==> config.mk <==
export PLATFORM = ihp-sg13g2
export DESIGN_NAME = memory_fault_log
export DESIGN_NICKNAME = d
export VERILOG_FILES = /design/src/rtl/memory_fault_log.sv
export SDC_FILE = /design/constraint.sdc
export NUM_CORES = 2
export LEC_CHECK = 0
export BUFFER_PORTS_ARGS = -buffer_cell sg13g2_buf_2
export CORE_ASPECT_RATIO = 1.1
export CORE_MARGIN = 20
export CORE_UTILIZATION = 30
export CTS_CLUSTER_SIZE = 6
export DETAILED_ROUTE_END_ITERATION = 8
export HOLD_SLACK_MARGIN = 0.08
export PLACE_DENSITY = 0.56
export RECOVER_POWER = 25
export SLEW_MARGIN = 10
export SYNTH_ARGS = -nofsm -noshare
export SYNTH_HDL_FRONTEND = slang
export SYNTH_SLANG_ARGS = --single-unit
export TNS_END_PERCENT = 30
==> constraint.sdc <==
create_clock -name clk -period 37.7 [get_ports clk]
set_input_delay 9.425 -clock clk [delete_from_list [all_inputs] [get_ports clk]]
set_output_delay 9.425 -clock clk [all_outputs]
set_load 0.01 [all_outputs]
==> src/rtl/memory_fault_log.sv <==
// memory_fault_log: timestamped FIFO of blocked accesses from the address-window
// fault checker. The host drains records over a valid/ready port. A level interrupt
// is raised while records are pending, and faults lost to a full FIFO are counted.
// Optional feature: define MEMORY_FAULT_LOG_DEDUP_EN to suppress repeat faults
// whose address matches the last pushed address.
module memory_fault_log #(
    parameter int DEPTH = 8,
    parameter int AW    = 64,
    parameter int TS_W  = 32,
    parameter int CNT_W = 16
) (
    input  logic                       clk,
    input  logic                       reset,
    input  logic                       fault_in,
    input  logic [AW-1:0]              fault_addr,
    input  logic                       clear,
    input  logic                       irq_en,
    output logic                       rd_valid,
    input  logic                       rd_ready,
    output logic [AW-1:0]              rd_addr,
    output logic [TS_W-1:0]            rd_ts,
    output logic [$clog2(DEPTH):0]     level,
    output logic [CNT_W-1:0]           drop_count,
    output logic [CNT_W-1:0]           dup_count,
    output logic                       irq
);

    localparam int PW = $clog2(DEPTH);

    // The counters carry one extra bit over the pointers, so full and empty can be
    // told apart from the difference alone.
    logic [PW:0]     wr_cnt, rd_cnt;
    logic [PW-1:0]   wr_ptr, rd_ptr;
    logic [AW-1:0]   mem_addr [DEPTH];
    logic [TS_W-1:0] mem_ts   [DEPTH];
    logic [TS_W-1:0] ts;
    logic            full, pop, cand, push, drop_ev, dup_hit;

    assign wr_ptr   = wr_cnt[PW-1:0];
    assign rd_ptr   = rd_cnt[PW-1:0];
    assign level    = wr_cnt - rd_cnt;
    assign full     = level[PW];
    assign rd_valid = (level != '0);
    assign irq      = irq_en && rd_valid;
    assign rd_addr  = mem_addr[rd_ptr];
    assign rd_ts    = mem_ts[rd_ptr];

`ifdef MEMORY_FAULT_LOG_DEDUP_EN
    logic [AW-1:0] ref_addr;
    logic          ref_vld;

    assign dup_hit = fault_in && !clear && ref_vld && (ref_addr == fault_addr);

    // Dedup reference follows the last successful push; it is invalidated by a flush.
    always_ff @(posedge clk or posedge reset) begin
        if (reset) begin
            ref_addr <= '0;
            ref_vld  <= 1'b0;
        end else if (clear) begin
            ref_vld  <= 1'b0;
        end else if (push) begin
            ref_addr <= fault_addr;
            ref_vld  <= 1'b1;
        end
    end

    // Duplicates are counted even when the FIFO is full. The count saturates at all-ones.
    always_ff @(posedge clk or posedge reset) begin
        if (reset)
            dup_count <= '0;
        else if (clear)
            dup_count <= '0;
        else if (dup_hit && (dup_count != '1))
            dup_count <= dup_count + 1'b1;
    end
`else
    assign dup_hit   = 1'b0;
    assign dup_count = '0;
`endif

    // clear overrides both sides. A fault during clear is neither logged nor counted.
    assign pop     = rd_valid && rd_ready && !clear;
    assign cand    = fault_in && !clear && !dup_hit;
    assign push    = cand && (!full || pop);
    assign drop_ev = cand && full && !pop;

    // Free-running timestamp. It wraps naturally and is not affected by clear.
    always_ff @(posedge clk or posedge reset) begin
        if (reset)
            ts <= '0;
        else
            ts <= ts + 1'b1;
    end

    // Write and read counters. A flush snaps the read counter to the write counter.
    always_ff @(posedge clk or posedge reset) begin
        if (reset) begin
            wr_cnt <= '0;
            rd_cnt <= '0;
        end else if (clear) begin
            rd_cnt <= wr_cnt;
        end else begin
            if (push) wr_cnt <= wr_cnt + 1'b1;
            if (pop)  rd_cnt <= rd_cnt + 1'b1;
        end
    end

    // Record storage. It is zeroed on reset so the head outputs read zero.
    always_ff @(posedge clk or posedge reset) begin
        if (reset) begin
            for (int i = 0; i < DEPTH; i++) begin
                mem_addr[i] <= '0;
                mem_ts[i]   <= '0;
            end
        end else if (push) begin
            mem_addr[wr_ptr] <= fault_addr;
            mem_ts[wr_ptr]   <= ts;
        end
    end

    // Count overflow losses. The count saturates at all-ones.
    always_ff @(posedge clk or posedge reset) begin
        if (reset)
            drop_count <= '0;
        else if (clear)
            drop_count <= '0;
        else if (drop_ev && (drop_count != '1))
            drop_count <= drop_count + 1'b1;
    end

endmodule

Word-level counts from Yosys, hierarchy flattened
Index checks and enable logic that the tools add are counted.
Widths: inputs -> output; s select.
Word-level totals
  flip-flop bits (word level): 824
  word-level logic and storage cells: 65
Operators by class
  add/subtract/negate cells: 5
  magnitude comparators: 3
  equal/unequal tests: 1
  multiplexer cells: 16
  bitwise operators: 3
  reductions and logical operators: 17
Operator list (count)
  $bwmux 512: 1
  $bwmux 256: 1
  $bmux 64 s3: 1
  $demux 64 s3: 1
  $mux 64: 3
  $bmux 32 s3: 1
  $demux 32 s3: 1
  $mux 32: 3
  $add 32x1->32 const B: 1
  $mux 16: 2
  $add 16x1->16 const B: 1
  $ne 16x16->1 const B: 1
  $logic_and 1x1->1: 9
  $add 4x1->4 const B: 2
  $ge 4x4->1 const B: 2
  $mux 4: 2
  $not 3->4: 2
  $lt 4x1->1 const B: 1
  $reduce_bool 2->1: 2
  $reduce_bool 4->1: 1
  $sub 4x4->4: 1
  $logic_not 1->1: 3
  $reduce_and 2->1: 1
  $logic_or 1x1->1: 1
  $not 1->1: 1

Longest topological paths before layout
  depth in word-level cells: 9
  depth in mapped cells: 12
  depth with buffers taken out: 6

Least setup slack after synthesis
OpenSTA, ideal clock, no wires.
  kind: input to output
  start: input irq_en
  end: output irq
  arrival: 9.511 ns
  required time: 28.275 ns
  path slack: 18.764 ns
  stages: 1
  buffers on the path: 0
  cell sequence: and2_1
Between the ends
  longest elaborated chain between the ends: 1
Ends and longest elaborated chain
  start, declared: line 17  | input logic irq_en,
  $logic_and 1x1->1: line 44  | assign irq = irq_en && rd_valid;
  end, declared: line 25  | output logic irq
No other way between the ends.

Worst setup path after layout
Same ends and word-level chain as after synthesis.

==> summary.json <==
{
  "grt_antenna_before_repair": {"value": 1},
  "ys_types": {"value": 32},
  "synth-warning-count": {"value": 1},
  "hold-path-endpoint": {"value": "ts[31]"},
  "timing.critical_path.to_type": {"value": "output port"},
  "yosys_register_bits": {"value": 824},
  "irDropWorstVdd": {"value": 0.504, "unit": "mV"},
  "die-area": {"value": 271000, "unit": "µm²"},
  "rsz0062_at_grt": {"value": "false"},
  "violations": {"value": "max-fanout violations"},
  "clock-skew-final": {"value": 0.0213, "unit": "ns"},
  "cp_peak_stage_delay": {"value": 0.08, "unit": "ns"},
  "relSlewSlack": {"value": 63.0, "unit": "%"},
  "crit_path_cell_trace": {"value": "buf_2 -> and2_1 -> buf_2"},
  "timing.reg2reg.setup_slack": {"value": 34.19, "unit": "ns"},
  "ctsResizeCount": {"value": 0},
  "finalHoldViolCount": {"value": 0},
  "netlist.top_cell.by_area": {"value": "sg13g2_dfrbpq_1"},
  "fanout_violations": {"value": 1},
  "p_int": {"value": 2820, "unit": "µW"},
  "io_buffers": {"value": 187},
  "tritoncts.num_buffers": {"value": 187},
  "timing.critical_path.max_delay_family": {"value": "buffers and inverters"},
  "comb_power_share": {"value": 22.7, "unit": "%"},
  "sw_frac_of_total": {"value": 20.3, "unit": "%"},
  "place.gp.congestion": {"value": 0.515},
  "power_density_over_the_cells": {"value": 44.8, "unit": "nW/µm²"},
  "die-height": {"value": 544, "unit": "µm"},
  "crit_buf_inv": {"value": 2},
  "cts.reportedPaths.clkPinSlew": {"value": 0.02, "unit": "ns"},
  "synth.area.top_cells": {"value": "sg13g2_dfrbpq_1 58%, sg13g2_mux2_1 23%, sg13g2_mux4_1 11%"},
  "floorplan.die.width": {"value": 498, "unit": "µm"},
  "dr.pass1.iters": {"value": 4},
  "post-route-util": {"value": 34.7, "unit": "%"},
  "cts-root-buf": {"value": "sg13g2_buf_16"},
  "postSynthAreaPerCell": {"value": 28.9, "unit": "µm²"},
  "route.vias.total": {"value": 21000},
  "fin_crit_sh": {"value": 50.6, "unit": "%"},
  "finish.cell_count_without_fillers": {"value": 2881},
  "synth_seq_area_share": {"value": 58.4, "unit": "%"},
  "grt_overflow": {"value": 0},
  "post_dp_cell_area": {"value": 70300, "unit": "µm²"},
  "grt_util_all_layers": {"value": 6.26, "unit": "%"},
  "grt_pass1_wl": {"value": 198000, "unit": "µm"},
  "critical-path-top-cell-by-count": {"value": "sg13g2_buf_2"},
  "num-nets-final": {"value": 2942},
  "syn-instance-count": {"value": 2397},
  "clockBufferDepth": {"value": 4},
  "totalNegativeSetupSlack": {"value": 0, "unit": "ns"},
  "pwr-share-seq": {"value": 46.8, "unit": "%"},
  "required_time_of_the_critical_path": {"value": 28.28, "unit": "ns"},
  "layout-drive-gt1-share": {"value": 12.9, "unit": "%"},
  "regToRegEndpoint": {"value": "mem_addr[21]"},
  "post-synth-top-count-cell": {"value": "sg13g2_mux2_1"},
  "grt_pass1_vias": {"value": 24000},
  "hold_path.class": {"value": "reg2reg"},
  "std_cell_rows": {"value": 132},
  "route.detailed.drc": {"value": 0},
  "worst_r2r_path_depth": {"value": 11},
  "power.static_leakage": {"value": 10.0, "unit": "µW"},
  "netlist_area": {"value": 69200, "unit": "µm²"},
  "timing.setup.critical_path_class": {"value": "in2out"},
  "num_antenna_cells": {"value": 0},
  "drtIter0Drc": {"value": 833},
  "post_synth_most_frequent_cells": {"value": "871 x sg13g2_mux2_1, 824 x sg13g2_dfrbpq_1, 192 x sg13g2_mux4_1"},
  "h-tree-depth": {"value": 5},
  "report.final.setup_viol": {"value": 0},
  "drv_cap": {"value": 0},
  "tapcell.inserted": {"value": 0},
  "worst_hold_startpoint": {"value": "ts[31]"},
  "clock_power_share": {"value": 30.5, "unit": "%"},
  "via_to_cell_ratio": {"value": 7.28},
  "final_design_area_no_fill": {"value": 79200, "unit": "µm²"},
  "area_growth": {"value": 14.4, "unit": "%"},
  "design.portCount": {"value": 204},
  "timing.critical_path.fanout_max": {"value": 1},
  "post-cts-setup-buffer-count": {"value": 0},
  "detail-route-antenna-nets": {"value": 0},
  "tritoncts": {"value": "built"},
  "tightestPinTransition": {"value": 0.928, "unit": "ns"},
  "holdPathStages": {"value": 1},
  "clkSinkCount": {"value": 824},
  "number_of_instances_in_the_placed_design": {"value": 2683},
  "critPathSlowestCell": {"value": "sg13g2_buf_2"},
  "outcome": {"value": "finished, violations left"},
  "timing.hold.ws": {"value": 0.286, "unit": "ns"},
  "clk_latency": {"value": 0.43, "unit": "ns"},
  "start_util": {"value": 30.3, "unit": "%"},
  "pin_count_of_the_biggest_net_entering_global_routing": {"value": 17},
  "synth-main-ff-cell": {"value": "sg13g2_dfrbpq_1"},
  "timing.final.max_slew_violations": {"value": 0},
  "cts_hold_buf": {"value": 0},
  "dr_wl_cell": {"value": 45.8, "unit": "µm"},
  "design.core.area": {"value": 228000, "unit": "µm²"},
  "synth.top_cell.area_share": {"value": 58.4, "unit": "%"},
  "timing.critical_path.from_type": {"value": "input port"},
  "maxClockFrequency": {"value": 52.5, "unit": "MHz"},
  "dp.final_hpwl": {"value": 95100, "unit": "µm"},
  "drt-total-wl": {"value": 132000, "unit": "µm"},
  "final.min_clock_period": {"value": 19.06, "unit": "ns"},
  "switchingPower": {"value": 719, "unit": "µW"},
  "crit_arrival": {"value": 9.64, "unit": "ns"},
  "rr_startpoint": {"value": "rd_cnt[1]"}
}
## power by group through the flow
stage	Sequential, µW	Clock [µW]	Combinational, µW
detailed placement	1670	0	819
CTS	1660	1080	824
finish	1660	1080	804
global placement	1650	0	812
floorplan	1690	0	627
global route	1680	1120	869
## cells in the final DEF (no fill, tap or decap), types with 3 or more instances in the layout
cell and instances:
sg13g2_inv_1 16, sg13g2_nand2b_1 3, sg13g2_buf_2 170, sg13g2_dfrbpq_1 824, sg13g2_buf_16 197, sg13g2_buf_1 394
sg13g2_mux2_1 871, sg13g2_nand4_1 20, sg13g2_nor2_1 21, sg13g2_nand2_1 22, sg13g2_nand3_1 21, sg13g2_xor2_1 14
sg13g2_nor3_1 11, sg13g2_mux4_1 192, sg13g2_nor2b_1 7, sg13g2_or3_1 6, sg13g2_xnor2_1 34, sg13g2_tielo 16
sg13g2_and2_1 7, sg13g2_and4_1 5, sg13g2_a21oi_1 6, sg13g2_o21ai_1 13
## cells by family (layout without fill, tap and decap cells)
logic type	count (synthesis)	in the layout	share of synthesized area (%)
simple gates	130	130	1.77
mux	1063	1063	33.4
other cells	1	16	0.0105
buf+inv	309	778	5.13
xor+xnor	48	48	1.01
compound gates	22	22	0.310
flops	824	824	58.4
## registers in the layout, indices dropped and copies added, names as in the netlist
register and count:
mem_addr 512, wr_cnt 4, rd_cnt 4, mem_ts 256, drop_count 16, ts 32
## layout make-up
| type | instances | area (µm²) |
|---|---|---|
| Tie cell | 16 | 116 |
| Timing Repair Buffer | 564 | 4400 |
| Multi-Input combinational cell | 1263 | 25200 |
| Clock inverter | 1 | 10.9 |
| Clock buffer | 197 | 8940 |
| Sequential cell | 824 | 40400 |
| Fill cell | 13500 | 149000 |
| Inverter | 16 | 87.1 |
## per-layer routing
metal	routed length, µm	global-route usage (%)	vias up
Metal1	-	-	10600
Metal3	61100	10.6	99
Metal4	471	0.00458	0
Metal2	70300	14.9	10300
Metal5	0	0	-
## worst max path at each step
| stage | start | endpoint | slack (ns) | cells after the start |
|---|---|---|---|---|
| 6_report | irq_en | irq | 18.64 | 3 |
| 5_1_grt | irq_en | irq | 18.62 | 3 |
| 4_1_cts | irq_en | irq | 18.63 | 3 |
| 3_5_place_dp | irq_en | irq | 18.63 | 3 |
| 3_3_place_gp | irq_en | irq | 18.61 | 3 |
| 2_1_floorplan | reset | drop_count[0] | 14.26 | 1 |
## through the flow
stage	total power [µW]	setup WS, ns
after floorplan	2320	14.26
after global placement	2460	18.61
after detailed placement	2490	18.63
after CTS	3570	18.63
after global routing	3670	18.62
final	3550	18.64
No activity file was read; power rests on OpenSTA's default activity.
